[config.mk]
export PLATFORM = asap7
export DESIGN_NAME = spike_vote_decoder
export DESIGN_NICKNAME = d
export VERILOG_FILES = /design/src/rtl/spike_vote_decoder.sv
export SDC_FILE = /design/constraint.sdc
export NUM_CORES = 1
export LEC_CHECK = 0
export ABC_AREA = 1
export BUFFER_PORTS_ARGS = -buffer_cell BUFx2_ASAP7_75t_R
export CORE_MARGIN = 1
export CORE_UTILIZATION = 67
export CORNER = TC
export CTS_BUF_LIST = BUFx16f_ASAP7_75t_R
export DETAILED_ROUTE_END_ITERATION = 10
export PLACE_DENSITY = 0.89
export SLEW_MARGIN = 5
export SYNTH_ARGS = -nofsm -noshare
export SYNTH_HDL_FRONTEND = slang
export SYNTH_SLANG_ARGS = --single-unit
[constraint.sdc]
# times in ps, capacitances in fF
create_clock -name clk -period 929 [get_ports clk]
set_input_delay 139.35 -clock clk [delete_from_list [all_inputs] [get_ports clk]]
set_output_delay 139.35 -clock clk [all_outputs]
set_load 2 [all_outputs]
[src/rtl/spike_vote_decoder.sv]
// rtl/spike_vote_decoder.sv - per-class spike counting over a pulse window, then sequential argmax vote
module spike_vote_decoder #(
    parameter int N_OUT  = 10,
    parameter int CNT_W  = 8,
    parameter int WINDOW = 100
) (
    input  logic             clk,
    input  logic             reset,
    input  logic             start,
    input  logic             pulse,
    input  logic [N_OUT-1:0] spk_in,
    output logic             busy,
    output logic             valid,
    output logic [3:0]       class_out,
    output logic [CNT_W-1:0] max_count,
    output logic             tie,
    output logic             no_spike
);

    localparam int               IDX_W        = (N_OUT > 1) ? $clog2(N_OUT) : 1;
    localparam logic [IDX_W-1:0] LP_J_LAST    = IDX_W'(N_OUT - 1);
    localparam logic [15:0]      LP_STEP_LAST = 16'(WINDOW - 1);
    localparam logic [CNT_W-1:0] LP_CNT_MAX   = '1;

    typedef enum logic [1:0] {S_IDLE, S_COUNT, S_SCAN, S_DONE} state_t;

    state_t           r_state;
    state_t           w_state_next;
    logic [CNT_W-1:0] r_cnt [N_OUT];
    logic [15:0]      r_step;
    logic [IDX_W-1:0] r_j;
    logic [IDX_W-1:0] r_idx;
    logic [CNT_W-1:0] r_best;
    logic             r_tie;
    logic [3:0]       r_class_out;
    logic [CNT_W-1:0] r_max_count;
    logic             r_tie_out;
    logic             r_no_spike;

    logic             w_last_pulse;
    logic             w_last_j;
    logic [CNT_W-1:0] w_cnt_j;
    logic [CNT_W-1:0] w_best_next;
    logic [IDX_W-1:0] w_idx_next;
    logic             w_tie_next;

    assign w_last_pulse = (r_step == LP_STEP_LAST);
    assign w_last_j     = (r_j == LP_J_LAST);
    assign w_cnt_j      = r_cnt[r_j];

    always_ff @(posedge clk) begin
        if (reset) begin
            r_state <= S_IDLE;
        end else begin
            r_state <= w_state_next;
        end
    end

    always_comb begin
        w_state_next = r_state;
        case (r_state)
            S_IDLE:  if (start) w_state_next = S_COUNT;
            S_COUNT: if (pulse && w_last_pulse) w_state_next = S_SCAN;
            S_SCAN:  if (w_last_j) w_state_next = S_DONE;
            S_DONE:  w_state_next = S_IDLE;
            default: w_state_next = S_IDLE;
        endcase
    end

    // Running argmax: strict '>' keeps the lowest index on equal counts.
    always_comb begin
        w_best_next = r_best;
        w_idx_next  = r_idx;
        w_tie_next  = r_tie;
        if (r_j == '0) begin
            w_best_next = w_cnt_j;
            w_idx_next  = '0;
            w_tie_next  = 1'b0;
        end else if (w_cnt_j > r_best) begin
            w_best_next = w_cnt_j;
            w_idx_next  = r_j;
            w_tie_next  = 1'b0;
        end else if (w_cnt_j == r_best) begin
            w_tie_next  = 1'b1;
        end
    end

    always_ff @(posedge clk) begin
        if (reset) begin
            for (int i = 0; i < N_OUT; i++) r_cnt[i] <= '0;
            r_step      <= '0;
            r_j         <= '0;
            r_idx       <= '0;
            r_best      <= '0;
            r_tie       <= 1'b0;
            r_class_out <= '0;
            r_max_count <= '0;
            r_tie_out   <= 1'b0;
            r_no_spike  <= 1'b0;
        end else begin
            case (r_state)
                S_IDLE: begin
                    if (start) begin
                        for (int i = 0; i < N_OUT; i++) r_cnt[i] <= '0;
                        r_step <= '0;
                    end
                end
                S_COUNT: begin
                    if (pulse) begin
                        for (int i = 0; i < N_OUT; i++) begin
                            if (spk_in[i] && (r_cnt[i] != LP_CNT_MAX)) begin
                                r_cnt[i] <= r_cnt[i] + 1'b1;
                            end
                        end
                        r_step <= r_step + 16'd1;
                        r_j    <= '0;
                    end
                end
                S_SCAN: begin
                    r_best <= w_best_next;
                    r_idx  <= w_idx_next;
                    r_tie  <= w_tie_next;
                    r_j    <= r_j + 1'b1;
                    // Results land on the edge into DONE so they coincide with valid.
                    if (w_last_j) begin
                        r_class_out <= 4'(w_idx_next);
                        r_max_count <= w_best_next;
                        r_tie_out   <= w_tie_next;
                        r_no_spike  <= (w_best_next == '0);
                    end
                end
                default: ;
            endcase
        end
    end

    assign busy      = (r_state == S_COUNT) || (r_state == S_SCAN);
    assign valid     = (r_state == S_DONE);
    assign class_out = r_class_out;
    assign max_count = r_max_count;
    assign tie       = r_tie_out;
    assign no_spike  = r_no_spike;

endmodule

After elaboration in Yosys (flattened, before gate mapping)
Memories as Yosys holds them, arrays and structs flattened. A register that Yosys moved wholly into a read port is not among the register bits.
Cells that the tools add are included.
{ "totals": {"register_bits": 49, "ram_bits": 80, "in_bits": 14, "out_inout_bits": 16, "wordCells": 179, "n_memories": 1} }
{ "memory_table": {"columns": ["name", "words", "word_bits", "read_ports", "rd_ports_with_merged_regs", "wr", "line", "rtl"], "rows": [
  ["r_cnt", 10, 8, 11, 1, 10, "29", "logic [CNT_W-1:0] r_cnt [N_OUT];"]
]} }
{ "classes": {"addsub": 12, "n_lt_le_gt_ge": 1, "n_eq_ne": 20, "muxes": 94, "n_bitwise": 20, "n_reduce_logical": 21} }
{ "op_table": {"columns": ["op", "n"], "rows": [
  ["$mux 8", 22],
  ["$add 8x1->8 const B", 10],
  ["$ne 8x8->1 const B", 10],
  ["$mux 1", 59],
  ["$mux 16", 2],
  ["$pmux 16 s2", 1],
  ["$mux 4", 5],
  ["$or 1x1->1", 20],
  ["$add 16x1->16 const B", 1],
  ["$eq 16x7->1 const B", 1],
  ["$logic_and 1x1->1", 11],
  ["$eq 8x8->1", 1],
  ["$gt 8x8->1", 1],
  ["$logic_not 8->1", 1],
  ["$ne 2x2->1 const B", 4],
  ["$pmux 2 s4", 1],
  ["$pmux 4 s2", 1],
  ["$mux 2", 3],
  ["$reduce_and 3->1", 2],
  ["$add 4x1->4 const B", 1],
  ["$eq 2x2->1 const B", 2],
  ["$eq 4x4->1 const B", 1],
  ["$logic_not 4->1", 1],
  ["$reduce_and 2->1", 2],
  ["4 further kinds", 5]
]} }

Logic depth before layout (Yosys ltp)
Gate-level depths: netlist of the first run.
{ "logic_depth": {"word_depth": 8, "mapped_depth": 20} }

Worst setup path after synthesis of the first run
Ideal clock, no wire load.
{ "synth_timing": {"kind": "flip-flop to flip-flop", "from": "register (tool-made name)", "to": "register r_no_spike, in the netlist no_spike", "arrival_time_ps": 416.8, "slack_ps": 491.1, "path_stages_with_launch": 16, "path_cell_list": "DFFHQNx1 INVx3 AND3x1 AND2x2 AOI21x1 XOR2x2 NOR2x2 NAND2x2 NOR3x1 OAI21x1 NAND2x1 NAND2x1 NAND2x1 NOR2x1 NAND3x1 AOI21x1"} }
{ "synth_rtl": {"columns": ["item", "line", "rtl"], "rows": [
  ["end signal: assignment", "129", "r_no_spike <= (w_best_next == '0);"],
  ["end: declaration", "38", "logic r_no_spike;"]
]} }

==> results by stage, run 1 <==
Routing:
- In the routed design, unresolved DRC markers number 0.
- The total detailed-routing wirelength is 2.08 mm.
- In this run the remaining antenna-violating nets after routing total 0.
- In this run, the number of DRC markers left after iteration 0 of detailed routing was between 200 and 250.
- The per-cell routed wire length is between 1.5 and 2 um.
- In the routed layout, each cell is associated on average with a via count of 7.24.
- The via total after detailed routing is about 8k.
- The first detailed-routing pass ran for 4 iterations.

Worst hold path:
- The end point of the most critical hold path is max_count[2].
- The worst hold path stage count is 1.
- The tightest min-delay check is of the register to register type.
- The launch instance of the worst min-delay path is max_count[2].

Synthesis:
- The synthesized cell area is roughly 120 um2.
- The dominant register cell in the synthesized netlist is DFFHQNx1_ASAP7_75t_R.
- Of the synthesized area, sequential elements account for 33.7%.
- The share of async-settable or async-resettable flops after synthesis is 0%.
- The number of distinct standard cells referenced by the synthesized netlist is 34.
- The number of warnings issued by yosys is 7.
- The flip-flop and latch count after synthesis is about 130.
- The post-synthesis cell count is a little over 1k.
- The total nets after synthesis is slightly above 1k.
- The library cell with the largest summed area after synthesis is DFFHQNx1_ASAP7_75t_R.
- The commonest cells after synthesis are INVx1_ASAP7_75t_R, DFFHQNx1_ASAP7_75t_R, NAND2x1_ASAP7_75t_R.
- The cell with the most instances after synthesis is INVx1_ASAP7_75t_R.
- The synthesized area per cell is roughly 0.11 um2.
- The share of synthesized area in the top cell type comes to about 34%.
- By area the synthesized netlist is led by DFFHQNx1_ASAP7_75t_R, NAND2x1_ASAP7_75t_R, INVx1_ASAP7_75t_R, AO21x1_ASAP7_75t_R, AOI21x1_ASAP7_75t_R.

Global route:
- The maximum number of pins on one net before global-route repair is 44.
- The first-pass GRT wire length is about 3.4 mm.
- Across every metal layer, demand over resource in global routing totals between 10% and 20%.
- The via count of the first global-routing pass is 7646.
- The global-route congestion overflow total is 0.

Critical path:
- The reg-to-reg endpoint is no_spike.
- The standard cell with the maximum stage delay on the critical path is DFFHQNx1_ASAP7_75t_R.
- The worst setup slack for register-to-register paths is between 300 and 400 ps.
- Traced cell by cell, the critical path runs through INVx6 -> AOI21x1 -> AOI21x1 -> OAI21x1 -> AOI21x1 -> XOR2x2 -> NAND3x1 -> NOR3x1 -> OAI21x1 -> NAND2x1 -> NAND2x1 -> NAND2x1 -> NOR2x1 -> NAND3x1 -> AOI21x1.
- The most repeated library cell on the critical path is AOI21x1_ASAP7_75t_R.
- The worst setup path is launched from a register.
- STA classifies the critical path endpoint as a register.
- STA puts the critical path data arrival time at 644 ps.
- The kind of critical path is register to register.
- The number of cells on the worst reg-to-reg path is 15.
- In this run the worst path has a maximum fanout of 26.
- On the worst path, the slowest cell contributes a delay of 162 ps.
- The data required time of the worst path is ~970 ps.

Timing:
- The max-slew violation total from the final report is 0.
- The worst clock skew is ~9 ps.
- The relative slew slack is between 15 and 20%.
- The number of hold violations in the final report is 0.
- The peak clock frequency supported by timing is approximately 1.7 GHz.
- Final hold analysis gives a worst-case slack of between 60 and 70 ps.
- For the final routed database, the setup TNS stands at 0 ps.
- Setup repair after global routing left no endpoint under its margin.
- The shortest clock period the worst path allows after layout is between 600 and 700 ps.
- At the pin with the least slew margin, the transition time is roughly 270 ps.
- Setup violations remaining at the end of the flow were counted as 0.
- The part of the cycle the worst path needs is 64.6%.

Run status:
- The flow ran to the end, and the final reports show no timing, DRC or antenna violations.

Placement:
- Input and output buffers added on the ports amount to 29.
- The half-perimeter wire length after detailed placement is approximately 1.5 mm.
- The cell count after placement is about 1.1k.
- The placer congestion estimate is roughly 0.57.

Die:
- The standard cell core area is ~170 um2.
- The I/O pin count is 30.
- The floorplan die width is about 15 um.
- The floorplan die area is around 230 um2.
- The die is between 15 and 20 um tall.
- The starting density of the core is roughly two thirds.
- The number of rows created at floorplan is 48.

Cells and area:
- After the last flow step, the layout net total stands at about 1.0k.
- The finished layout holds between 1k and 1.5k standard cells, fillers aside.
- Compared with the post-synthesis result, the final layout area differs by 7.31%.
- The layout filler cell count is 817.
- The count of antenna diodes in the layout is 0.
- The share of cells above drive strength 1 is around 18%.

CTS:
- After clock tree synthesis, the clock-pin slew on the worst setup and hold paths is ~12 ps.
- The clock insertion delay at the later pin of the skew report is between 60 and 70 ps.
- The CTS tree is done.
- The total of cells resized after clock tree synthesis is 0.
- The CTS sink count is around 130.
- In this run, CTS created clock tree buffers numbering 17.
- The number of setup buffers added after CTS is 0.
- The total of hold buffers inserted after clock tree synthesis is 0.
- The H-tree was split into 4 levels.
- The buffer depth of the longest clock path is 2.
- The cell at the root of the clock tree is BUFx16f_ASAP7_75t_R.

Power and ir drop:
- The leakage power figure is about 120 nW.
- In this run the power density over the cells is approximately 4000 mW/mm2.
- The peak supply drop is ~1.5 mV.

Job:
- The tool flagged a number of max-cap violations equal to 0.
## worst max-delay path, delay by kind of cell (launching register included)
family / cells / cell delay [ps]
flops: 1 / 162
compound gates: 6 / 158
simple gates: 7 / 139
buf+inv: 1 / 72
xor+xnor: 1 / 41
## cells in the final DEF, fill, tap and decap left out, types with 2 or more instances in the layout
cell	Yosys	final
AND3x1_ASAP7_75t_R	25	25
AND2x2_ASAP7_75t_R	48	48
OA21x2_ASAP7_75t_R	39	39
NOR2x1_ASAP7_75t_R	75	75
AND5x1_ASAP7_75t_R	2	2
OAI21x1_ASAP7_75t_R	25	25
INVx6_ASAP7_75t_R	1	5
BUFx16f_ASAP7_75t_R	0	18
INVx3_ASAP7_75t_R	1	4
DFFHQNx1_ASAP7_75t_R	133	132
NAND3x1_ASAP7_75t_R	7	7
AO21x1_ASAP7_75t_R	95	95
NAND2x1_ASAP7_75t_R	120	120
INVx2_ASAP7_75t_R	1	5
OR3x1_ASAP7_75t_R	2	2
NOR3x1_ASAP7_75t_R	2	2
AO32x1_ASAP7_75t_R	62	62
XOR2x2_ASAP7_75t_R	9	9
OA211x2_ASAP7_75t_R	24	24
AND4x1_ASAP7_75t_R	9	9
INVx1_ASAP7_75t_R	213	213
OAI22x1_ASAP7_75t_R	4	4
AOI21x1_ASAP7_75t_R	71	71
INVx5_ASAP7_75t_R	0	2
BUFx2_ASAP7_75t_R	24	29
AOI211x1_ASAP7_75t_R	2	2
## through the flow
step | util, % | instance area, um2 | power [mW] | worst slack (ps)
2_1_floorplan | - | 115 | 0.264 | 491
3_3_place_gp | 68.6 | 116 | 0.268 | 351
3_5_place_dp | 68.6 | 116 | 0.269 | 338
4_1_cts | 72.9 | 123 | 0.492 | 336
5_1_grt | 72.9 | 123 | 0.501 | 303
6_report | 72.9 | 123 | 0.491 | 329
## logic make-up after synthesis
kind of cell / share of synthesized area, %
xor+xnor: 1.41
buf+inv: 11.7
flops: 33.7
compound gates: 30.1
simple gates: 23.1
## cell type report
cell class                      count  area, um2  share of cell area (%)
Clock buffer                       18       5.77                    4.68
Sequential cell                   133       38.8                    31.4
Clock inverter                     14       1.44                    1.17
Tap cell                           96       2.80                    2.27
Timing Repair Buffer               29       2.11                    1.71
Multi-Input combinational cell    626       62.8                    50.9
Inverter                          217       9.71                    7.87
## report_power, final
part | switching [mW] | leakage (nW) | internal [mW] | total, mW
combinational | 0.0493 | 82.4 | 0.0290 | 0.0784
clock | 0.0862 | 10.7 | 0.139 | 0.226
sequential | 0.00829 | 29.2 | 0.179 | 0.187
total | 0.144 | 122 | 0.347 | 0.491
## routing by layer
layer	wire [um]	vias up	track usage (%)	share of wire, %
M4	200	40	3.03	9.6
M5	31	2	2.29	1.5
M2	795	4343	27.1	38
M6	0	2	0	0
M7	0	-	0	0
M1	-	3355	-	-
M3	1050	456	23.2	51
## flip-flops by register name, indices dropped and copies added (netlist names), 2 cells and up, named ones only
signal,cells
r_cnt,80
r_step,16
max_count,8
r_state,2
class_out,4
r_j,4
r_best,8
r_idx,4
## worst max-delay path by stage
stage | from | endpoint | slack [ps]
2_1_floorplan | register | no_spike | 491
3_3_place_gp | register | no_spike | 351
3_5_place_dp | register | no_spike | 338
4_1_cts | register | no_spike | 336
5_1_grt | register | no_spike | 303
6_report | register | no_spike | 329
No activity file was read; power rests on OpenSTA's default activity.
==> inputs of run 2 (changes only) <==
Settings changed: ABC_AREA 1 to 0, CORE_UTILIZATION 67 to 56, PLACE_DENSITY 0.89 to 0.8.
Clock period 929 ps to 540 ps, I/O delays scaled along.
==> run 2 against run 1 <==
Sequential power rose by 83%. Die area is 13% higher. Critical path depth fell by 4. Register-to-register slack worse by 290 ps. Total power is 82% higher. Combinational power is 100% higher. Critical endpoint is now r_tie.
==> results by stage, run 2 <==
Synthesis:
- The biggest area contributor in the post-synthesis netlist is DFFHQNx1_ASAP7_75t_R.
- The share of the synthesized area in the top cell type is around a third.
- Synthesis produced a netlist with a net count of just over 900.
- For this run, asynchronously set or reset flops after synthesis account for 0%.
- The commonest cells after synthesis are DFFHQNx1_ASAP7_75t_R, AO21x1_ASAP7_75t_R, AND2x2_ASAP7_75t_R.
- The synthesized cell area is 111 um2.
- Counting flops and latches in the post-synthesis netlist gives about 130.
- For this run, the leading register cell type out of synthesis is DFFHQNx1_ASAP7_75t_R.
- In the post-synthesis netlist, the biggest area contributors are DFFHQNx1_ASAP7_75t_R, AO21x1_ASAP7_75t_R, AND2x2_ASAP7_75t_R, OR3x1_ASAP7_75t_R, OAI21x1_ASAP7_75t_R.
- The synthesized netlist contains 35 unique library cells.
- The synthesized area per cell is between 0.1 and 0.15 um2.
- The portion of the post-synthesis area used by sequential elements is 34.9%.
- Counting every instance in the synthesized netlist gives 891.
- For this run, the number of Yosys warnings is 7.
- DFFHQNx1_ASAP7_75t_R is the most common cell in the netlist.

Run status:
- The flow ran to the end, and the final reports show no timing, DRC or antenna violations.

Cells and area:
- Leaving out fill and tap cells, the most frequent cells in the layout are DFFHQNx1_ASAP7_75t_R, AO21x1_ASAP7_75t_R, AND2x2_ASAP7_75t_R, INVx1_ASAP7_75t_R, OR3x1_ASAP7_75t_R.
- The area taken by flip-flops and latches is 38.8 um2.
- At the end of the flow, the number of nets in the layout was 927.
- The layout filler cell count is approximately 1000.
- The largest registers in the layout are r_cnt x80, r_step x16.
- The register with the most flip-flops in the layout has 80 of them.
- The most common cell after layout, fill and taps aside is DFFHQNx1_ASAP7_75t_R.
- From synthesis to final layout, the design area changed by 9.08%.
- Cells with a size suffix above 1 make up 30.2% of the layout.
- More flip-flops sit in one register than any other, and that register is r_cnt.
- In the final layout, the multi-input gates occupy around 66 um2.
- Cells fill between 60% and 70% of the core in the end.
- The number of antenna diodes in the final layout is 0.

Power and ir drop:
- The peak supply drop is between 4 and 5 mV.
- The power per cell area is between 7000 and 8000 mW/mm2.
- In this run the static leakage power is approximately 120 nW.

Timing:
- The part of the cycle the worst path needs is ~90%.
- Setup violations remaining at the end of the flow were counted as 0.
- For the pin with the worst max-slew slack, the measured transition is roughly 180 ps.
- The max-slew violation total from the final report came to 0.
- Setup repair after global routing left no endpoint under its margin.
- The number of hold violations in the final report is 0.
- The peak clock frequency supported by timing is roughly 2 GHz.
- The worst path in the final design needs a cycle of around 500 ps, including I/O delays and setup.
- Setup total negative slack on the finished layout was measured at 0 ps.
- The worst pin sits at a relative slew slack of about 44%.
- The worst clock skew is roughly 7.1 ps.

Global route:
- The global routing M3 resource utilization is about a fifth.
- After global routing, the most crowded layer is M2.
- The global-route congestion overflow total is 0.
- For this run, the total global-route usage over all layers was measured as under 10%.
- The via count of the first global-routing pass is between 7k and 8k.
- The M2 usage is between 20% and 30%.
- The maximum number of pins on one net before global-route repair is 34.
- The first-pass GRT wire length is between 3 and 4 mm.
- The fraction of M4 tracks used by global routing is 2.11%.

CTS:
- The clock insertion delay at the later pin of the skew report is between 60 and 70 ps.
- The root buffer cell chosen for the clock tree is BUFx16f_ASAP7_75t_R.
- CTS built an H-tree with a depth of 4.
- Clock-pin slew was measured on the worst setup and hold paths at between 10 and 15 ps.
- TritonCTS built the clock tree.
- In this run, post-CTS repair resized a total of 0 instances.
- The CTS sink count is 133.
- The clock passes through at most 2 buffers.
- Clock tree synthesis inserted a total of 17 buffers.
- The total of hold buffers inserted after clock tree synthesis is 0.
- Post-CTS timing repair inserted 0 buffers for setup.

Die:
- The initialized floorplan defines roughly 50 standard-cell rows.
- The total area inside the core boundary comes to around 190 um2.
- The starting density of the core is a little under three fifths.
- The floorplan die width is ~16 um.
- 30 I/O pins were placed.
- The die is 16.1 um tall.
- The floorplan die area is between 200 and 300 um2.

Placement:
- The half-perimeter wire length after detailed placement is about 1.5 mm.
- Input and output buffers added on the ports amount to 29.
- The placer congestion estimate is ~0.56.

Routing:
- The total detailed-routing wirelength is approximately 2.1 mm.
- For this run, design rule violations remaining after detail routing come to 0.
- The remaining number of nets flagged by the antenna check after routing is 0.
- The ratio of routed vias to standard cells is between 7 and 8.
- The via total after detailed routing is between 7k and 8k.
- The per-cell routed wire length is 2.03 um.
- The detailed router finished its first iteration with roughly 270 violations.
- The total iterations of the first detailed-routing run is 4.

Critical path:
- The largest fanout on the critical path is 33.
- At the worst endpoint, the required time is a little under 600 ps.
- For flop-to-flop paths, the worst setup slack is slightly above 40 ps.
- The data arrival time at the worst-slack endpoint is between 500 and 600 ps.
- The worst setup path is captured at a register.
- The standard cell with the maximum stage delay on the critical path is AO31x2_ASAP7_75t_R.
- The cell that appears most often on the critical path is AO21x1_ASAP7_75t_R.
- Walking the worst path, the cells encountered are BUFx3 -> INVx3 -> AO21x1 -> AO221x1 -> OA22x2 -> XNOR2x2 -> AND5x2 -> AO31x2 -> NOR2x2 -> AO21x1 -> OA211x2.
- The kind of critical path is register to register.
- The worst setup path is launched from a register.
- The maximum single-stage delay on the critical path is 57 ps.
- The number of cells on the worst reg-to-reg path is 11.

Worst hold path:
- Counting instances, the worst hold path has a depth of 1.
- The type of the most critical hold path is register to register.

Job:
- The total of max-cap violations is 0.
[run 2: cell count changes in the layout (fill, tap and decap cells not counted), sizes merged, moves of 32 or more]
cell	previous run	this run
NOR2	76	27
AOI21	71	39
OR3	2	70
NAND2	121	59
INV	230	83
AO32	62	10
[run 2: path summary, 6_finish.rpt]
check              startpoint           to
setup / recovery     register        r_tie
hold / removal    r_cnt[5][5]  r_cnt[5][5]
setup reg to reg     register        r_tie
hold reg to reg   r_cnt[5][5]  r_cnt[5][5]
[run 2: cells by family (layout without fill, tap and decap cells)]
logic type	after synthesis	after routing	synth area share, %
fa+ha+maj	1	1	0.118
simple gates	314	314	25.3
buf+inv	105	140	5.49
flops	133	133	34.9
compound gates	326	326	32.5
xor+xnor	12	12	1.73
[run 2: critical path, delay by kind of cell, from the launching register on]
family | cells | cell delay [ps]
AO/OA/AOI/OAI | 6 | 229
XOR/XNOR | 1 | 31
buffers and inverters | 2 | 77
flip-flops | 1 | 53
AND/OR/NAND/NOR | 2 | 89
[run 2: layer usage]
metal  up-vias  routed length, um
M4          47                158
M6           0                  0
M7           -                  0
M1        3197                  -
M3         408               1040
M5           0                 47
M2        4324                842
[run 2: metrics by stage]
step	instance area [um2]	hold slack [ps]	power, mW	worst slack [ps]	std cells
3_3_place_gp	114	60.3	0.506	59.3	996
2_1_floorplan	111	56.3	0.496	115	891
5_1_grt	121	62.8	0.911	25.5	1028
6_report	121	61.3	0.892	41.3	1028
3_5_place_dp	114	61.0	0.507	53.5	996
4_1_cts	121	61.0	0.892	43.6	1028
[run 2: final cells by class]
type                       instances  area share (%)
multi-input combinational        653            54.6
timing repair buffer              37            2.32
tap                              102            2.46
clock buffer                      19            5.03
clock inverter                    13           0.951
sequential                       133            32.0
inverter                          71            2.59
[run 2: report_power, final]
group | switching [mW] | internal [mW] | leakage, nW
clock network | 0.142 | 0.248 | 10.7
registers | 0.0226 | 0.320 | 29.3
logic | 0.0807 | 0.0791 | 79.5
==> inputs of run 3 (changes only) <==
Settings changed: CTS_BUF_LIST BUFx16f_ASAP7_75t_R to unset.
==> run 3 against run 2 <==
Combinational power barely moved. Critical path depth did not move. Clock skew rose by 1.2 ps. Worst hold slack got worse by 26 ps. Sequential share of layout area rose by 0.36 points. Maximum frequency fell by 0.38%. Clock power fell by 17%. Sequential power barely moved. Routed wire length fell by 1.7%. Non-clock buffer count did not move. Clock-buffer cell count rose by 6. Core utilization fell by 0.70 points. Largest power group is now registers.
==> results by stage, run 3 (synthesis results as in run 2) <==
Timing:
- The number of hold violations in the final report came to 0.
- Setup repair after global routing left no endpoint under its margin.
- The worst pin sits at a relative slew slack of around 43%.
- After layout, the worst setup slack is around 39 ps.
- At the pin with the least slew margin, the transition time is around 180 ps.
- Setup violations remaining at the end of the flow were counted as 0.
- The shortest clock period the worst path allows after layout is 501 ps.
- The part of the cycle the worst path needs is 92.7%.
- The setup TNS is 0 ps.
- Clock skew on the completed layout was measured at ~8.3 ps.
- The peak clock frequency supported by timing is around 2 GHz.
- The max-slew violation total from the final report was 0.

Routing:
- The via total after detailed routing is 7952.
- The first detailed-routing pass took 4 iterations.
- Using the TritonRoute via totals, the vias-per-cell ratio works out to 7.74.
- The per-cell routed wire length is ~2.0 um.
- The count of routing violations after the opening detailed-route iteration is roughly 250.
- The number of DRC violations after detailed routing is 0.
- The count of nets left with antenna violations once routing finished came out at 0.
- The total detailed-routing wirelength is between 2 and 2.5 mm.

Critical path:
- The worst setup path is launched from a register.
- The largest fanout on the critical path is 33.
- The kind of critical path is register to register.
- Data on the critical path arrives at its endpoint at ~580 ps.
- The data required time of the worst path is around 620 ps.
- STA classifies the critical path endpoint as a register.

Die:
- The starting density of the core is a little under three fifths.
- In this run the count of I/O pins placed on the die edge is 30.
- The floorplan die width is around 16 um.
- The number of rows created at floorplan is 51.
- The standard cell core area is just under 200 um2.
- The floorplan die area is 259 um2.
- The floorplan step set the die height to around 16 um.

Cells and area:
- More flip-flops sit in one register than any other, and that register is r_cnt.
- The final standard cell count with taps included and fillers excluded is 1028.
- The number of antenna diodes in the final layout is 0.
- For this run, the post-layout net count is 927.
- The largest registers in the layout are r_cnt x80, r_step x16.
- The top cell types in the final layout, fill and taps aside, are DFFHQNx1_ASAP7_75t_R, AO21x1_ASAP7_75t_R, AND2x2_ASAP7_75t_R, INVx1_ASAP7_75t_R, OR3x1_ASAP7_75t_R.
- The register with the most flip-flops in the layout has 80 of them.
- The growth of design area from synthesis to finish is 7.85%.
- The post-route netlist has between 30% and 40% of its cells at a drive strength greater than 1.
- The library cell used most frequently in the layout, excluding fill and tap cells, is DFFHQNx1_ASAP7_75t_R.

Power and ir drop:
- Registers are responsible for 41.3% of the overall power.
- Cell internal power was estimated by the tool at just under 0.6 mW.
- The power per cell area is a little under 7000 mW/mm2.
- The switching power summed over all nets is roughly 0.23 mW.
- Of the total power, combinational logic draws about a fifth.
- The leakage power figure is 117 nW.
- The peak supply drop is between 2 and 2.5 mV.
- Of the total power, the share spent switching nets is between 20% and 30%.
- In this run, the clock network consumes slightly below 40% of the power.

Run status:
- The run finished with clean final reports.

CTS:
- The number of levels the H-tree was split into is 4.
- The CTS tree is done.
- The CTS sink count is ~130.
- The total of cells resized after clock tree synthesis is 0.
- The number of setup buffers added after CTS is 0.
- The buffer depth of the longest clock path is 2.
- Clock-pin slew was measured on the worst setup and hold paths at about 15 ps.
- Counting the buffers created by CTS gives 17.
- The tree is rooted in a BUFx4_ASAP7_75t_R.
- The clock insertion delay at the later pin of the skew report is between 80 and 90 ps.
- Hold repair after CTS inserted 0 buffers.

Placement:
- Detailed placement ended at an HPWL of approximately 1.5 mm.
- The cell count after placement is between 900 and 1k.
- The minimum setup slack after placement is about 54 ps.
- At the end of routability-driven placement, the weighted congestion stood at roughly 0.56.
- The count of input and output buffers is 29.

Global route:
- The via count of the first global-routing pass is around 7.1k.
- The first global-routing pass estimated 3.33 mm of wire.
- The global-route total usage across every layer is under 10%.
- Entering global routing, the biggest net connects 34 pins.
- The global-route congestion overflow total is 0.

Job:
- The total of max-cap violations is 0.

Worst hold path:
- The type of the most critical hold path is input port to register.
==> run 3: cell types whose count changed in the layout (fill, tap and decap cells not counted), sizes merged <==
cell  delta
INV      -6
BUF      +6
==> run 3: path summary, 6_finish.rpt <==
kind / start / endpoint / slack (ps) / cells after the start
max: register / max_count[7] / 39 / 11
min: start / r_state[0] / 36 / 4
max reg2reg: register / max_count[7] / 39 / 11
min reg2reg: r_cnt[5][5] / r_cnt[5][5] / 61 / 1
==> run 3: cell type report <==
| cell class | count | area, um2 |
|---|---|---|
| Timing Repair Buffer | 37 | 2.81 |
| Tap cell | 102 | 2.97 |
| Multi-Input combinational cell | 653 | 66.1 |
| Inverter | 71 | 3.13 |
| Clock buffer | 25 | 5.07 |
| Fill cell | 995 | 73.6 |
| Sequential cell | 133 | 38.8 |
| Clock inverter | 7 | 0.816 |
==> run 3: critical path: stages, from the launching register on <==
cell                  delay (ps)
DFFHQNx1_ASAP7_75t_R          54
BUFx3_ASAP7_75t_R             37
INVx3_ASAP7_75t_R             40
OR3x1_ASAP7_75t_R             54
OR2x2_ASAP7_75t_R             31
OA21x2_ASAP7_75t_R            21
XNOR2x2_ASAP7_75t_R           31
AND5x2_ASAP7_75t_R            41
AO31x2_ASAP7_75t_R            57
NOR2x2_ASAP7_75t_R            46
OA21x2_ASAP7_75t_R            38
OA211x2_ASAP7_75t_R           31
==> run 3: metrics by stage <==
stage / total power, mW / util (%) / hold WS (ps) / cell area [um2]
after floorplan: 0.496 / - / 56.3 / 111
after global placement: 0.506 / 58.9 / 60.3 / 114
after detailed placement: 0.507 / 58.9 / 61.0 / 114
after CTS: 0.823 / 61.9 / 35.3 / 120
after global routing: 0.842 / 61.9 / 33.3 / 120
final: 0.823 / 61.9 / 35.7 / 120
==> run 3: layer usage <==
layer,vias to the layer above,wire [um],track usage (%)
M7,-,0,0
M6,0,0,0
M5,0,42,2.25
M4,45,152,2.21
M3,364,1010,19.1
M2,4346,851,23.4
M1,3197,-,-
==> run 3: power by group through the flow <==
stage | logic (mW) | registers (mW) | clock network (mW)
after CTS | 0.159 | 0.340 | 0.324
after floorplan | 0.152 | 0.345 | 0
after global placement | 0.157 | 0.349 | 0
final | 0.160 | 0.340 | 0.323
after global routing | 0.167 | 0.341 | 0.334
after detailed placement | 0.158 | 0.349 | 0
